## config.mk

```make
export PLATFORM = ihp-sg13g2
export DESIGN_NAME = multi_dead_timer
export DESIGN_NICKNAME = d
export VERILOG_FILES = /design/src/rtl/multi_dead_timer.sv
export SDC_FILE = /design/constraint.sdc
export NUM_CORES = 1
export LEC_CHECK = 0
export BUFFER_PORTS_ARGS = -buffer_cell sg13g2_buf_2
export CORE_AREA = 18 18 139 142
export CTS_CLUSTER_DIAMETER = 40
export CTS_CLUSTER_SIZE = 7
export DETAILED_ROUTE_END_ITERATION = 10
export DIE_AREA = 0 0 157 160
export PLACE_DENSITY = 0.82
export SLEW_MARGIN = 20
export SYNTH_ARGS = -nofsm -noshare
export SYNTH_HDL_FRONTEND = slang
export SYNTH_SLANG_ARGS = --single-unit
```

## constraint.sdc

```tcl
create_clock -name MClk -period 1.85 [get_ports MClk]
set_input_delay 0.37 -clock MClk [delete_from_list [all_inputs] [get_ports MClk]]
set_output_delay 0.37 -clock MClk [all_outputs]
set_load 0.005 [all_outputs]
```

## src/rtl/multi_dead_timer.sv

```systemverilog
// Multi-channel complementary PWM dead-time generator.
// Each channel runs its own handover FSM and dead-time down-counter.
module multi_dead_timer #(
  parameter int NUM_CH = 3,
  parameter int CNT_W  = 16
) (
  input  logic              MClk,
  input  logic              Rst,
  input  logic              Enable,
  input  logic [NUM_CH-1:0] PwmIn,
  input  logic [CNT_W-1:0]  RiseDead,
  input  logic [CNT_W-1:0]  FallDead,
  output logic [NUM_CH-1:0] HiOut,
  output logic [NUM_CH-1:0] LoOut,
  output logic [NUM_CH-1:0] DtActive
);

  typedef enum logic [2:0] {
    S_OFF      = 3'd0,
    S_LO_ON    = 3'd1,
    S_DT_TO_HI = 3'd2,
    S_HI_ON    = 3'd3,
    S_DT_TO_LO = 3'd4
  } state_e;

  state_e             st_q  [NUM_CH];
  state_e             st_d  [NUM_CH];
  logic [CNT_W-1:0]   cnt_q [NUM_CH];
  logic [CNT_W-1:0]   cnt_d [NUM_CH];
  logic [NUM_CH-1:0]  hi_q, hi_d;
  logic [NUM_CH-1:0]  lo_q, lo_d;
  logic [NUM_CH-1:0]  dt_q, dt_d;

  // Per-channel next state, counter and output decode
  always_comb begin
    for (int i = 0; i < NUM_CH; i++) begin
      st_d[i]  = st_q[i];
      cnt_d[i] = cnt_q[i];
      if (!Enable) begin
        st_d[i]  = S_OFF;
        cnt_d[i] = '0;
      end else begin
        case (st_q[i])
          S_OFF: begin
            st_d[i]  = PwmIn[i] ? S_HI_ON : S_LO_ON;
            cnt_d[i] = '0;
          end
          S_LO_ON: begin
            if (PwmIn[i]) begin
              if (RiseDead == '0) begin
                st_d[i] = S_HI_ON;
              end else begin
                st_d[i]  = S_DT_TO_HI;
                cnt_d[i] = RiseDead;
              end
            end else begin
              st_d[i] = S_LO_ON;
            end
          end
          S_HI_ON: begin
            if (!PwmIn[i]) begin
              if (FallDead == '0) begin
                st_d[i] = S_LO_ON;
              end else begin
                st_d[i]  = S_DT_TO_LO;
                cnt_d[i] = FallDead;
              end
            end else begin
              st_d[i] = S_HI_ON;
            end
          end
          S_DT_TO_HI: begin
            // A reference that falls back mid-interval aborts to the old side
            if (!PwmIn[i]) begin
              st_d[i]  = S_LO_ON;
              cnt_d[i] = '0;
            end else if (cnt_q[i] <= CNT_W'(1)) begin
              st_d[i]  = S_HI_ON;
              cnt_d[i] = '0;
            end else begin
              cnt_d[i] = cnt_q[i] - CNT_W'(1);
            end
          end
          S_DT_TO_LO: begin
            if (PwmIn[i]) begin
              st_d[i]  = S_HI_ON;
              cnt_d[i] = '0;
            end else if (cnt_q[i] <= CNT_W'(1)) begin
              st_d[i]  = S_LO_ON;
              cnt_d[i] = '0;
            end else begin
              cnt_d[i] = cnt_q[i] - CNT_W'(1);
            end
          end
          default: begin
            st_d[i]  = S_OFF;
            cnt_d[i] = '0;
          end
        endcase
      end
      hi_d[i] = (st_d[i] == S_HI_ON);
      lo_d[i] = (st_d[i] == S_LO_ON);
      dt_d[i] = (st_d[i] == S_DT_TO_HI) || (st_d[i] == S_DT_TO_LO);
    end
  end

  // State, counter and registered gate-drive outputs
  always_ff @(posedge MClk or posedge Rst) begin
    if (Rst) begin
      for (int i = 0; i < NUM_CH; i++) begin
        st_q[i]  <= S_OFF;
        cnt_q[i] <= '0;
      end
      hi_q <= '0;
      lo_q <= '0;
      dt_q <= '0;
    end else begin
      for (int i = 0; i < NUM_CH; i++) begin
        st_q[i]  <= st_d[i];
        cnt_q[i] <= cnt_d[i];
      end
      hi_q <= hi_d;
      lo_q <= lo_d;
      dt_q <= dt_d;
    end
  end

  assign HiOut    = hi_q;
  assign LoOut    = lo_q;
  assign DtActive = dt_q;

endmodule

```

---- After elaboration in Yosys (flattened, before gate mapping) ----
Index checks and enable logic that the tools add are counted.
word-level totals
  flip-flop bits (word level) ............. 66
  bits of input ports ..................... 38
  output and inout port bits .............. 9
  word-level logic and storage cells ...... 114
operators by class
  add/subtract/negate cells ............... 3
  order comparisons ....................... 3
  equal/unequal tests ..................... 36
  mux-type cells .......................... 52
  reductions and logical operators ........ 11
operators with widths
  cell                                                             count
  2-to-1 mux 16 bit                                                20
  one-hot mux 16 bit (4 select lines)                              3
  2-to-1 mux 3 bit                                                 20
  less-or-equal comparator 16 x 1 -> 1 bit, second input constant  3
  subtractor 16 x 1 -> 16 bit, second input constant               3
  one-hot mux 3 bit (5 select lines)                               3
  == test 3 x 2 -> 1 bit, second input constant                    12
  != test 3 bit, second input constant                             12
  zero test 16 bit                                                 2
  == test 3 x 1 -> 1 bit, second input constant                    6
  == test 3 bit, second input constant                             6
  AND reduction 4 bit                                              3
  2-to-1 mux 2 bit                                                 5
  zero test 3 bit                                                  3
  logical OR 1 bit                                                 3
  2-to-1 mux 1 bit                                                 1

---- Logic depth before layout (Yosys ltp) ----
Gate-level depths: netlist of the first run.
  word-level depth ........................ 7
  mapped depth ............................ 9
  depth with buffers taken out ............ 6

---- Least setup slack after synthesis of the first run ----
OpenSTA, ideal clock, no wires.
  path type ............................... input port to flip-flop
  start ................................... in FallDead[8]
  end ..................................... reg cnt_q[33] (netlist bit)
  library setup time ...................... 0.124 ns
  arrival ................................. 1.319 ns
  data required time ...................... 1.726 ns
  setup slack ............................. 0.407 ns
  stages .................................. 9
  path buffers ............................ 3
  path through ............................ nor4_1 > nand4_1 > buf_2 > a221oi_1 > buf_4 > buf_8 > a21oi_1 > nand2b_1 > a21oi_2
on the way
  longest elaborated chain between the ends .. 3
ends and longest elaborated chain
  what                                  RTL line  text
  start: declaration                    12        input logic [CNT_W-1:0] FallDead,
  zero test 16 bit                      62        if (FallDead == '0) begin
  != test 3 bit (no source line)        n/a
  AND reduction 4 bit (no source line)  n/a
  end signal: indexed assignment        120       cnt_q[i] <= cnt_d[i];
  end: declaration                      28        logic [CNT_W-1:0] cnt_q [NUM_CH];
Every way passes these cells.
A chain may end at the register's enable or synchronous reset.

---- Worst setup path after layout of the first run ----
  start ................................... reg cnt_q[37] (netlist bit)
  end ..................................... reg cnt_q[33] (netlist bit)
on the way
  longest elaborated chain between the ends .. 5
  elaborated cells on any way between the ends .. 6
  classes of those cells .................. order compare: 1; mux: 5
ends and longest elaborated chain
  what                                          RTL line  text
  less-or-equal comparator 16 x 1 -> 1 bit (*)  77, 88
  2-to-1 mux 16 bit (*)                         77, 88
  2-to-1 mux 16 bit (on tied branches)          85, 74
  one-hot mux 16 bit (4 select lines) (*)       43        case (st_q[i])
  2-to-1 mux 16 bit (*)                         39        if (!Enable) begin
Mark *: on every way between the ends. The rest lies on a longest branch, timed or not.

==> flow_metrics.py, run 1 <==
metrics = {
    "outcome": {
        "status": "complete, but fails checks",
        "failing_checks": "fanout limit",
    },
    "logic_synthesis": {
        "synthesis.yosys.warnings": 1,
        "synth.net_count": 619,
        "yosys_register_bits": 66,
        "yosysTopAreaCell": "dfrbpq_1",
        "post_synth_num_cell_types": 32,
        "netlist_area_sq_mm": 0.008764,
        "postSynthCellCount": 581,
        "yosysSeqAreaShare_pct": 36.90,
        "avgSynthCellArea_sq_um": 15.08,
        "ys_top_cells_by_area": "dfrbpq_1, mux2_1, a21oi_1",
        "share_of_yosys_cell_area_claimed_by_the_top_area_cell_type_pct": 36.90,
    },
    "clock_network": {
        "clkSlewWorstSetupHoldPaths_ns": 0.03,
        "clk-insertion-delay-late_ns": 0.34,
        "numCtsBuffers": 17,
        "root_buf_cell": "buf_4",
        "post_cts_resized": 0,
        "cts.sinks": 66,
        "cts_max_path_buffers": 2,
        "tritoncts": "done",
        "cts-hold-fix-buffers": 0,
        "ctsHtreeMaxLevel": 4,
        "cts_setup_buffers": 0,
    },
    "layout": {
        "diodes": 0,
        "areaGrowthSynthToFinish_pct": 9.379,
        "finish.instance_area_sq_mm": 0.009585,
        "share_of_final_layout_standard_cells_stronger_than_drive_strength_1_pct": 13.66,
        "final.fill_count": 717,
        "nNetsFinal": 707,
    },
    "worst_setup_path": {
        "timing.critical_path.arrival_ns": 1.79,
        "critical-path-top-delay-family": "simple AND/OR/NAND/NOR gates",
        "setup.worst_path.end_class": "flop",
        "slowest_delay_ns": 0.27,
        "timing.critical_path.buf_inv": 1,
        "cp_data_required_time_ns": 2.07,
        "timing_worst_setup_path_type": "flop to flop",
        "worst_path_cell_with_the_longest_stage_delay": "nand4_1",
        "cp_cell_sequence": "nor4_2 -> nand4_1 -> and3_1 -> buf_1 -> a22oi_1 -> or2_1 -> a21oi_2",
        "worstPathMaxFanout": 8,
        "worstSetupStartpointType": "flop",
    },
    "power_and_ir_drop": {
        "ir_worst_vdd_v": 0.007095,
        "fin_total_pwr_w": 0.004081,
        "powerDensity_mw_per_mm2": 425.8,
        "static-leakage-power_nw": 370.0,
    },
    "global_route": {
        "grt-ovfl-total": 0,
        "grt_max_degree": 17,
        "gr-usage-all-layers_pct": 10.01,
        "first_global_vias": 4480,
        "grt_first_pass_wirelength_mm": 28.83,
        "number_of_antenna_violations_at_the_first_check_in_global_routing": 0,
    },
    "route": {
        "finalWirelength_mm": 18.29,
        "routed_wire_length_per_instance_microns": 26.86,
        "detailedRoute.firstIterationViolations": 434,
        "detailed_router_iteration_count_before_antenna_repair": 4,
        "postRouteAntennaNets": 0,
        "via_per_inst": 6.990,
        "drc": 0,
        "vias": 4760,
    },
    "placement": {
        "port_buffers": 46,
        "detailed_place_hpwl_mm": 14.33,
        "detailed_place.area_sq_mm": 0.009117,
        "global_placement_routability_congestion": 0.4631,
    },
    "sta": {
        "final-hold-violation-count": 0,
        "setup_viol_count_final": 0,
        "timing.slew.headroom_pct": 87.73,
        "post-route-min-period_ns": 1.569,
        "finalCritPeriodShare_pct": 84.81,
        "maxClockFrequency_mhz": 637.4,
        "timing_max_transition_violations_final": 0,
        "rsz_0062_raised_after_global_routing": "false",
        "fanout_violations": 1,
        "clock_skew_ns": 0.004543,
        "worstMarginPinSlew_ns": 0.3076,
        "setup_tns_ns": 0,
    },
    "floorplanning": {
        "core_area_sq_mm": 0.01457,
        "ioPinCount": 47,
        "initial_utilization_pct": 60.13,
        "dieHeight_microns": 160,
        "num_rows": 32,
        "tapcell.inserted": 0,
        "dieWidth_microns": 157,
        "die_area_sq_mm": 0.02512,
    },
    "run": {
        "cap_viol_max_count": 0,
    },
    "worst_hold_path": {
        "hold_path.class": "input port to flop",
    },
}
==> cells in the final DEF, fill, tap and decap left out, types with 12 or more instances in the layout <==
master,synthesis,routed
buf_8,11,17
buf_1,21,59
nor4_2,12,12
nand2_1,33,33
inv_1,18,32
nor2b_1,29,29
a21oi_1,52,52
nor3_1,19,19
mux2_1,49,49
nand2b_1,19,19
buf_2,9,55
o21ai_1,47,47
nor2_1,43,43
a22oi_1,39,39
dfrbpq_1,66,66
or2_1,34,34
==> kinds of logic (layout without fill, tap and decap cells) <==
kind of cell	Yosys count	after routing	synth area share [%]
AO/OA/AOI/OAI	152	152	17.34
buffers and inverters	65	165	8.014
flip-flops	66	66	36.90
multiplexers	49	49	10.15
AND/OR/NAND/NOR	249	249	27.60
==> sequential cells by signal (all words and copies together) (netlist names) <==
register,flops
DtActive,3
st_q,9
cnt_q,48
HiOut,3
LoOut,3
==> cells in the mapped netlist <==
cell type,count
dfrbpq_1,66
a21oi_1,52
mux2_1,49
o21ai_1,47
nor2_1,43
a22oi_1,39
or2_1,34
nand2_1,33
nor2b_1,29
buf_1,21
nand2b_1,19
nor3_1,19
inv_1,18
nor4_2,12
buf_8,11
and2_1,10
nand4_1,10
buf_2,9
nor4_1,9
a221oi_1,8
nand3_1,8
nand3b_1,8
or4_1,6
buf_4,4
nor3_2,4
a21o_1,3
a21oi_2,3
and3_1,3
and4_1,1
buf_16,1
inv_2,1
or3_1,1
==> where the power goes <==
group          switching, W  internal, W
sequential        0.0000745      0.00207
clock              0.000430     0.000675
combinational      0.000481     0.000350
==> worst register-to-register path, stage by stage (launching register included) <==
cell	delay, ns
dfrbpq_1	0.20
nor4_2	0.24
nand4_1	0.27
and3_1	0.25
buf_1	0.16
a22oi_1	0.14
or2_1	0.12
a21oi_2	0.05
==> final timing paths <==
kind / start / endpoint / slack (ns) / cells after the start
setup / recovery: cnt_q[37] / cnt_q[33] / 0.28 / 7
hold / removal: Enable / st_q[4] / 0.27 / 2
setup reg to reg: cnt_q[37] / cnt_q[33] / 0.28 / 7
hold reg to reg: cnt_q[43] / cnt_q[43] / 0.30 / 2
max in group asynchronous: Rst / st_q[7] / 1.03 / 4
min in group asynchronous: Rst / cnt_q[25] / 0.55 / 3
==> stage by stage <==
step	hold WS (ns)	utilization (%)	instances	setup WS, ns
after floorplan	0.2780	-	581	0.1178
after global placement	0.2966	62.56	650	0.02178
after detailed placement	0.2985	62.56	650	0.04968
after CTS	0.2571	65.77	681	0.3016
after global routing	0.2603	65.77	681	0.1123
final	0.2672	65.77	681	0.2811
==> layout make-up <==
type / count / area [sq um] / share of cell area, %
clock buffers: 17 / 391.9 / 4.089
clock inverters: 14 / 76.20 / 0.7950
inverters: 19 / 105.2 / 1.098
multi-input cells: 450 / 4828 / 50.37
flip-flops and latches: 66 / 3233 / 33.73
repair buffers: 115 / 950.7 / 9.919
==> layer usage <==
metal / GRT usage, % / vias up / part of all wire (%) / wire length [microns]
Metal5: 0 / - / 0.077 / 14
Metal4: 0.4791 / 4 / 7.1 / 1297
Metal3: 14.47 / 247 / 42 / 7620
Metal2: 26.30 / 2190 / 51 / 9359
Metal1: - / 2319 / - / -
Note: power is estimated with default switching activity, not from simulation.
==> run 2, diff against run 1 <==
--- a/config.mk
+++ b/config.mk
@@ -5,13 +5,14 @@
 export SDC_FILE = /design/constraint.sdc
 export NUM_CORES = 1
 export LEC_CHECK = 0
+export ABC_AREA = 1
 export BUFFER_PORTS_ARGS = -buffer_cell sg13g2_buf_2
-export CORE_AREA = 18 18 139 142
+export CORE_AREA = 18 18 145 148
 export CTS_CLUSTER_DIAMETER = 40
 export CTS_CLUSTER_SIZE = 7
 export DETAILED_ROUTE_END_ITERATION = 10
-export DIE_AREA = 0 0 157 160
-export PLACE_DENSITY = 0.82
+export DIE_AREA = 0 0 163 166
+export PLACE_DENSITY = 0.77
 export SLEW_MARGIN = 20
 export SYNTH_ARGS = -nofsm -noshare
 export SYNTH_HDL_FRONTEND = slang
==> constraint.sdc (replaced) <==
create_clock -name MClk -period 1.3 [get_ports MClk]
set_input_delay 0.26 -clock MClk [delete_from_list [all_inputs] [get_ports MClk]]
set_output_delay 0.26 -clock MClk [all_outputs]
set_load 0.005 [all_outputs]
==> run 2 against run 1 <==
Effect of this change:
- the flow still finishes with violations (fanout limit)
- critical path depth up 2
- combinational power up 60%
- register-to-register slack worse by 0.20 ns
- core utilization down 4.4 points
- synthesized cell count up 11%
- final cell count up 16%
- sequential cell count unchanged
- clock-buffer cell count unchanged
- clock skew about the same
- highest routed layer unchanged
==> flow_metrics.py, run 2 <==
metrics = {
    "clock_network": {
        "clk-insertion-delay-late_ns": 0.33,
        "ctsHtreeMaxLevel": 4,
        "tritoncts": "done",
        "cts.sinks": 66,
        "root_buf_cell": "buf_4",
        "numCtsBuffers": 17,
        "cts-hold-fix-buffers": 0,
        "clkSlewWorstSetupHoldPaths_ns": 0.03,
        "cts_max_path_buffers": 2,
    },
    "sta": {
        "final-hold-violation-count": 0,
        "final_worst_setup_slack_ns": 0.07682,
        "setup_viol_count_final": 0,
        "rsz_0062_raised_after_global_routing": "false",
        "holdWs_ns": 0.2261,
        "worstMarginPinSlew_ns": 0.2419,
        "finalCritPeriodShare_pct": 94.09,
        "post-route-min-period_ns": 1.223,
        "fanout_violations": 1,
        "clock_skew_ns": 0.004744,
        "timing.slew.headroom_pct": 90.35,
        "timing_max_transition_violations_final": 0,
        "setup_tns_ns": 0,
        "maxClockFrequency_mhz": 817.5,
    },
    "layout": {
        "diodes": 0,
        "most_common_cell_after_layout_fill_and_taps_aside": "nand2_1",
        "top_register": "cnt_q",
        "largest_register_ff_count": 48,
        "top_regs": "cnt_q: 48 flops, st_q: 9 flops",
        "share_of_final_layout_standard_cells_stronger_than_drive_strength_1_pct": 24.09,
        "nNetsFinal": 819,
        "areaGrowthSynthToFinish_pct": 16.23,
        "final_cell_mix": "nand2_1, buf_1, nand3_1",
        "final.fill_count": 897,
    },
    "route": {
        "wire_length_on_metal4_mm": 1.100,
        "finalWirelength_mm": 19.01,
        "postRouteAntennaNets": 0,
        "detailed_router_iteration_count_before_antenna_repair": 4,
        "vias": 4877,
        "via_per_inst": 6.150,
        "detailedRoute.firstIterationViolations": 368,
        "drt-metal2-wl_mm": 10.12,
        "routed_wire_length_per_instance_microns": 23.97,
        "drc": 0,
        "metal3WireLength_mm": 7.716,
    },
    "power_and_ir_drop": {
        "static-leakage-power_nw": 448.1,
        "fin_total_pwr_w": 0.005935,
        "powerDensity_mw_per_mm2": 593.3,
        "ir_worst_vdd_v": 0.01265,
    },
    "global_route": {
        "grt_max_degree": 17,
        "gr-usage-all-layers_pct": 9.561,
        "grt_first_pass_wirelength_mm": 30.00,
        "grt-ovfl-total": 0,
        "first_global_vias": 4754,
        "number_of_antenna_violations_at_the_first_check_in_global_routing": 0,
    },
    "floorplanning": {
        "ioPinCount": 47,
        "dieWidth_microns": 163,
        "initial_utilization_pct": 52.84,
        "dieHeight_microns": 166,
        "tapcell.inserted": 0,
        "core_area_sq_mm": 0.01629,
        "num_rows": 34,
        "die_area_sq_mm": 0.02706,
    },
    "logic_synthesis": {
        "synthesis.yosys.warnings": 1,
        "yosys_register_bits": 66,
        "synthMostInstantiatedCell": "nand2_1",
        "synth_compound_gate_area_share_pct": 11.41,
        "synthSimpleGateAreaFrac_pct": 40.03,
        "netlist_area_sq_mm": 0.008606,
        "synth_comb_area_leader": "simple AND/OR/NAND/NOR gates",
        "post_synth_num_cell_types": 27,
        "synth.mux.area_fraction_pct": 0,
        "share_of_yosys_cell_area_claimed_by_the_top_area_cell_type_pct": 37.58,
        "yosysSeqAreaShare_pct": 37.58,
        "synth.net_count": 684,
        "xor_xnor_share_of_the_synthesized_area_pct": 3.712,
        "post_synth_most_frequent_cells": "nand2_1, nand3_1, dfrbpq_1, nand2_2, a22oi_1",
        "primary_flip_flop_cell_chosen_by_synthesis_mapping": "dfrbpq_1",
        "yosysTopAreaCell": "dfrbpq_1",
        "ys_top_cells_by_area": "dfrbpq_1, nand2_1, nand2_2",
        "avgSynthCellArea_sq_um": 13.32,
        "postSynthCellCount": 646,
    },
    "placement": {
        "port_buffers": 46,
        "detailed_place_hpwl_mm": 15.30,
        "dp_worst_setup_slack_ns": -0.05215,
        "global_placement_routability_congestion": 0.4979,
    },
    "worst_setup_path": {
        "cp_data_required_time_ns": 1.52,
        "worstSetupStartpointType": "flop",
        "timing.critical_path.arrival_ns": 1.44,
        "worstPathMaxFanout": 7,
        "timing_worst_setup_path_type": "flop to flop",
        "setup.worst_path.end_class": "flop",
    },
    "run": {
        "cap_viol_max_count": 0,
    },
    "outcome": {
        "status": "complete, but fails checks",
        "failing_checks": "fanout limit",
    },
    "worst_hold_path": {
        "hold_path.class": "input port to flop",
    },
}
run 2: changes by cell type after synthesis, moves of 11 or more:
cell      delta
a22oi_1     +11
or2_1       -34
mux2_1      -49
nand3_1     +66
nor4_2      -12
buf_1       -14
nand2_1    +106
nor2_2      +24
xnor2_1     +13
a21oi_1     -45
nand2_2     +62
nor2b_1     -15
nand2b_1    -11
inv_1       +13
run 2: routing by layer:
metal | up-vias | part of all wire [%] | global-route usage [%]
Metal1 | 2483 | - | -
Metal2 | 2212 | 53 | 25.16
Metal3 | 171 | 41 | 13.96
Metal4 | 11 | 5.8 | 0.2776
Metal5 | - | 0.38 | 0
run 2: path summary, 6_finish.rpt:
kind / start / end / slack [ns] / depth (start not counted)
max in group asynchronous: Rst / cnt_q[12] / 0.72 / 4
min in group asynchronous: Rst / st_q[0] / 0.30 / 3
max: cnt_q[24] / cnt_q[17] / 0.08 / 9
min: PwmIn[2] / st_q[2] / 0.23 / 4
min reg2reg: cnt_q[10] / cnt_q[10] / 0.31 / 2
max reg2reg: cnt_q[24] / cnt_q[17] / 0.08 / 9
run 2: cells by family (layout without fill, tap and decap cells):
| family | Yosys count | after routing |
|---|---|---|
| AND/OR/NAND/NOR | 395 | 395 |
| AO/OA/AOI/OAI | 98 | 98 |
| flip-flops | 66 | 66 |
| XOR/XNOR | 22 | 22 |
| buffers and inverters | 65 | 212 |
run 2: final cells by class:
type | count | area [sq um] | share of cell area, %
Timing Repair Buffer | 145 | 1306 | 13.06
Inverter | 36 | 214.1 | 2.140
Clock inverter | 14 | 76.20 | 0.7618
Multi-Input combinational cell | 515 | 4779 | 47.78
Sequential cell | 66 | 3235 | 32.34
Clock buffer | 17 | 391.9 | 3.918
run 2: metrics by stage:
stage / instances / utilization, % / cell area [sq um]
3_3_place_gp: 756 / 58.05 / 9455
6_report: 793 / 61.42 / 10000
3_5_place_dp: 756 / 58.05 / 9455
2_1_floorplan: 646 / - / 8608
5_1_grt: 793 / 61.42 / 10000
4_1_cts: 787 / 60.93 / 9923
run 2: power breakdown:
group	switching, W	internal (W)
Sequential	0.0000931	0.00295
Clock	0.000609	0.000959
Combinational	0.000809	0.000519
run 2: timing repair:
item                                    CTS  global route
gates resized for setup                   0            11
endpoints found under the setup margin    0            21
setup buffers                             0             6
run 2: critical path, cell delays in order, from the launching register on:
cell and delay [ns]:
dfrbpq_1 0.22, nor2_2 0.12, nand2_1 0.13, nor2_1 0.11, nand2_2 0.11, nand2_2 0.10
buf_4 0.13, o21ai_1 0.09, nand2_2 0.05, nand2_1 0.04
==> run 3, diff against run 2 <==
--- a/config.mk
+++ b/config.mk
@@ -7,12 +7,12 @@
 export LEC_CHECK = 0
 export ABC_AREA = 1
 export BUFFER_PORTS_ARGS = -buffer_cell sg13g2_buf_2
-export CORE_AREA = 18 18 145 148
+export CORE_AREA = 18 18 138 141
 export CTS_CLUSTER_DIAMETER = 40
 export CTS_CLUSTER_SIZE = 7
 export DETAILED_ROUTE_END_ITERATION = 10
-export DIE_AREA = 0 0 163 166
-export PLACE_DENSITY = 0.77
+export DIE_AREA = 0 0 156 159
+export PLACE_DENSITY = 0.82
 export SLEW_MARGIN = 20
 export SYNTH_ARGS = -nofsm -noshare
 export SYNTH_HDL_FRONTEND = slang
==> constraint.sdc (replaced) <==
create_clock -name MClk -period 1.4 [get_ports MClk]
set_input_delay 0.28 -clock MClk [delete_from_list [all_inputs] [get_ports MClk]]
set_output_delay 0.28 -clock MClk [all_outputs]
set_load 0.02 [all_outputs]
==> run 3 against run 2 <==
Effect of this change:
- the run still ends with fanout limit unresolved
- global-route usage increased by 0.52 points
- critical path depth decreased by 1
- non-clock buffer count decreased by 36
- worst setup slack improved by 0.012 ns
- sequential power decreased by 7.2%
- largest power group unchanged
==> flow_metrics.py, run 3 (same netlist as run 2, synthesis figures left out) <==
metrics = {
    "outcome": {
        "status": "complete, but fails checks",
        "failing_checks": "fanout limit",
    },
    "run": {
        "cap_viol_max_count": 0,
    },
    "layout": {
        "share_of_final_layout_standard_cells_stronger_than_drive_strength_1_pct": 23.38,
        "top_regs": "cnt_q: 48 flops, st_q: 9 flops",
        "final.fill_count": 767,
        "largest_register_ff_count": 48,
        "final_cell_mix": "nand2_1, nand3_1, dfrbpq_1",
        "areaGrowthSynthToFinish_pct": 12.17,
        "multi_input_area_sq_mm": 0.004750,
        "top_register": "cnt_q",
        "finish.instance_area_sq_mm": 0.009653,
        "most_common_cell_after_layout_fill_and_taps_aside": "nand2_1",
        "final_core_utilization_pct": 66.77,
        "diodes": 0,
        "nNetsFinal": 783,
        "layout.area.seq_sq_mm": 0.003233,
    },
    "sta": {
        "fanout_violations": 1,
        "setup_viol_count_final": 0,
        "final-hold-violation-count": 0,
        "maxClockFrequency_mhz": 762.8,
        "setup_tns_ns": 0,
        "final_worst_setup_slack_ns": 0.08906,
        "worstMarginPinSlew_ns": 0.3631,
        "timing.slew.headroom_pct": 85.52,
        "post-route-min-period_ns": 1.311,
        "timing_max_transition_violations_final": 0,
        "finalCritPeriodShare_pct": 93.64,
        "rsz_0062_raised_after_global_routing": "false",
        "clock_skew_ns": 0.004840,
    },
    "route": {
        "routed_wire_length_per_instance_microns": 23.92,
        "drc": 0,
        "finalWirelength_mm": 18.11,
        "detailedRoute.firstIterationViolations": 289,
        "vias": 4774,
        "detailed_router_iteration_count_before_antenna_repair": 5,
        "postRouteAntennaNets": 0,
        "via_per_inst": 6.306,
    },
    "global_route": {
        "grt_max_degree": 17,
        "number_of_antenna_violations_at_the_first_check_in_global_routing": 0,
        "gr-usage-all-layers_pct": 10.08,
        "grt-ovfl-total": 0,
        "grt_first_pass_wirelength_mm": 28.98,
        "first_global_vias": 4652,
    },
    "floorplanning": {
        "dieHeight_microns": 159,
        "ioPinCount": 47,
        "die_area_sq_mm": 0.02480,
        "tapcell.inserted": 0,
        "dieWidth_microns": 156,
        "initial_utilization_pct": 59.53,
        "core_area_sq_mm": 0.01446,
        "num_rows": 32,
    },
    "clock_network": {
        "cts_max_path_buffers": 2,
        "clk-insertion-delay-late_ns": 0.34,
        "cts.sinks": 66,
        "root_buf_cell": "buf_4",
        "clkSlewWorstSetupHoldPaths_ns": 0.03,
        "tritoncts": "done",
        "numCtsBuffers": 17,
        "ctsHtreeMaxLevel": 4,
    },
    "worst_hold_path": {
        "startpoint_of_the_most_critical_hold_path": "Enable",
        "hold_path_end": "st_q[1]",
        "timing.hold.worst_path_depth": 2,
        "hold_path.class": "input port to flop",
    },
    "worst_setup_path": {
        "worstReg2RegEnd": "cnt_q[6]",
        "timing_worst_setup_path_type": "flop to flop",
        "timing.critical_path.arrival_ns": 1.53,
        "timing.reg2reg.setup_slack_ns": 0.09,
        "ff2ff_path_depth": 8,
        "reg2reg_from": "st_q[2]",
        "cp_data_required_time_ns": 1.62,
        "setup.worst_path.end_class": "flop",
        "worstPathMaxFanout": 8,
        "worstSetupStartpointType": "flop",
    },
    "placement": {
        "detailed_place_hpwl_mm": 14.31,
        "port_buffers": 46,
        "dp_worst_setup_slack_ns": 0.01504,
        "global_placement_routability_congestion": 0.5365,
        "detailed_place.area_sq_mm": 0.009166,
    },
    "power_and_ir_drop": {
        "static-leakage-power_nw": 351.8,
        "powerDensity_mw_per_mm2": 564.7,
        "ir_worst_vdd_v": 0.01113,
        "fin_total_pwr_w": 0.005451,
    },
}
==> run 3: changes by cell type in the layout (fill, tap and decap cells not counted) <==
cell	before	now
buf_2	55	54
buf_1	75	44
buf_4	11	10
nand2_1	137	139
nor2_2	30	24
dfrbpq_1	65	66
dfrbpq_2	1	0
buf_8	21	18
nor2_1	41	47
nand2_2	64	62
==> run 3: how the worst max path moves through the flow <==
stage | startpoint | end | slack [ns]
CTS | st_q[8] | cnt_q[35] | 0.07
detailed placement | FallDead[7] | cnt_q[2] | 0.02
global placement | FallDead[7] | cnt_q[37] | 0.06
floorplan | FallDead[9] | cnt_q[10] | 0.24
global route | st_q[2] | cnt_q[6] | 0.008
finish | st_q[2] | cnt_q[6] | 0.09
==> run 3: what timing repair did <==
action	4_1_cts	5_1_grt
gates resized for setup	0	1
setup buffers	0	1
setup endpoints to repair	0	17
hold buffers	0	0
==> run 3: per-layer routing <==
metal,global-route usage (%),wire length [microns]
Metal2,25.30,9145
Metal3,15.03,7560
Metal4,1.151,1298
Metal5,0,105
==> run 3: layout make-up <==
cell class,count,share of cell area (%)
Clock buffer,17,4.060
Clock inverter,14,0.7895
Inverter,36,2.218
Multi-Input combinational cell,515,49.21
Sequential cell,66,33.50
Timing Repair Buffer,109,10.23
==> run 3: report_power, final <==
group	total, W	switching, W	internal, W
Combinational	0.00117	0.000729	0.000445
Sequential	0.00282	0.0000850	0.00273
Clock	0.00146	0.000566	0.000891
==> run 3: stage by stage <==
| step | instances | hold WS, ns |
|---|---|---|
| floorplan | 646 | 0.2847 |
| global placement | 725 | 0.2990 |
| detailed placement | 725 | 0.3040 |
| CTS | 756 | 0.1377 |
| global route | 757 | 0.1358 |
| finish | 757 | 0.1486 |
==> run 3: worst max-delay path: stages (launching register included) <==
cell,delay (ns)
dfrbpq_1,0.18
inv_2,0.05
nand2_1,0.08
nor2b_1,0.30
buf_1,0.24
a22oi_1,0.14
o21ai_1,0.09
nand2_2,0.08
nand2_2,0.03
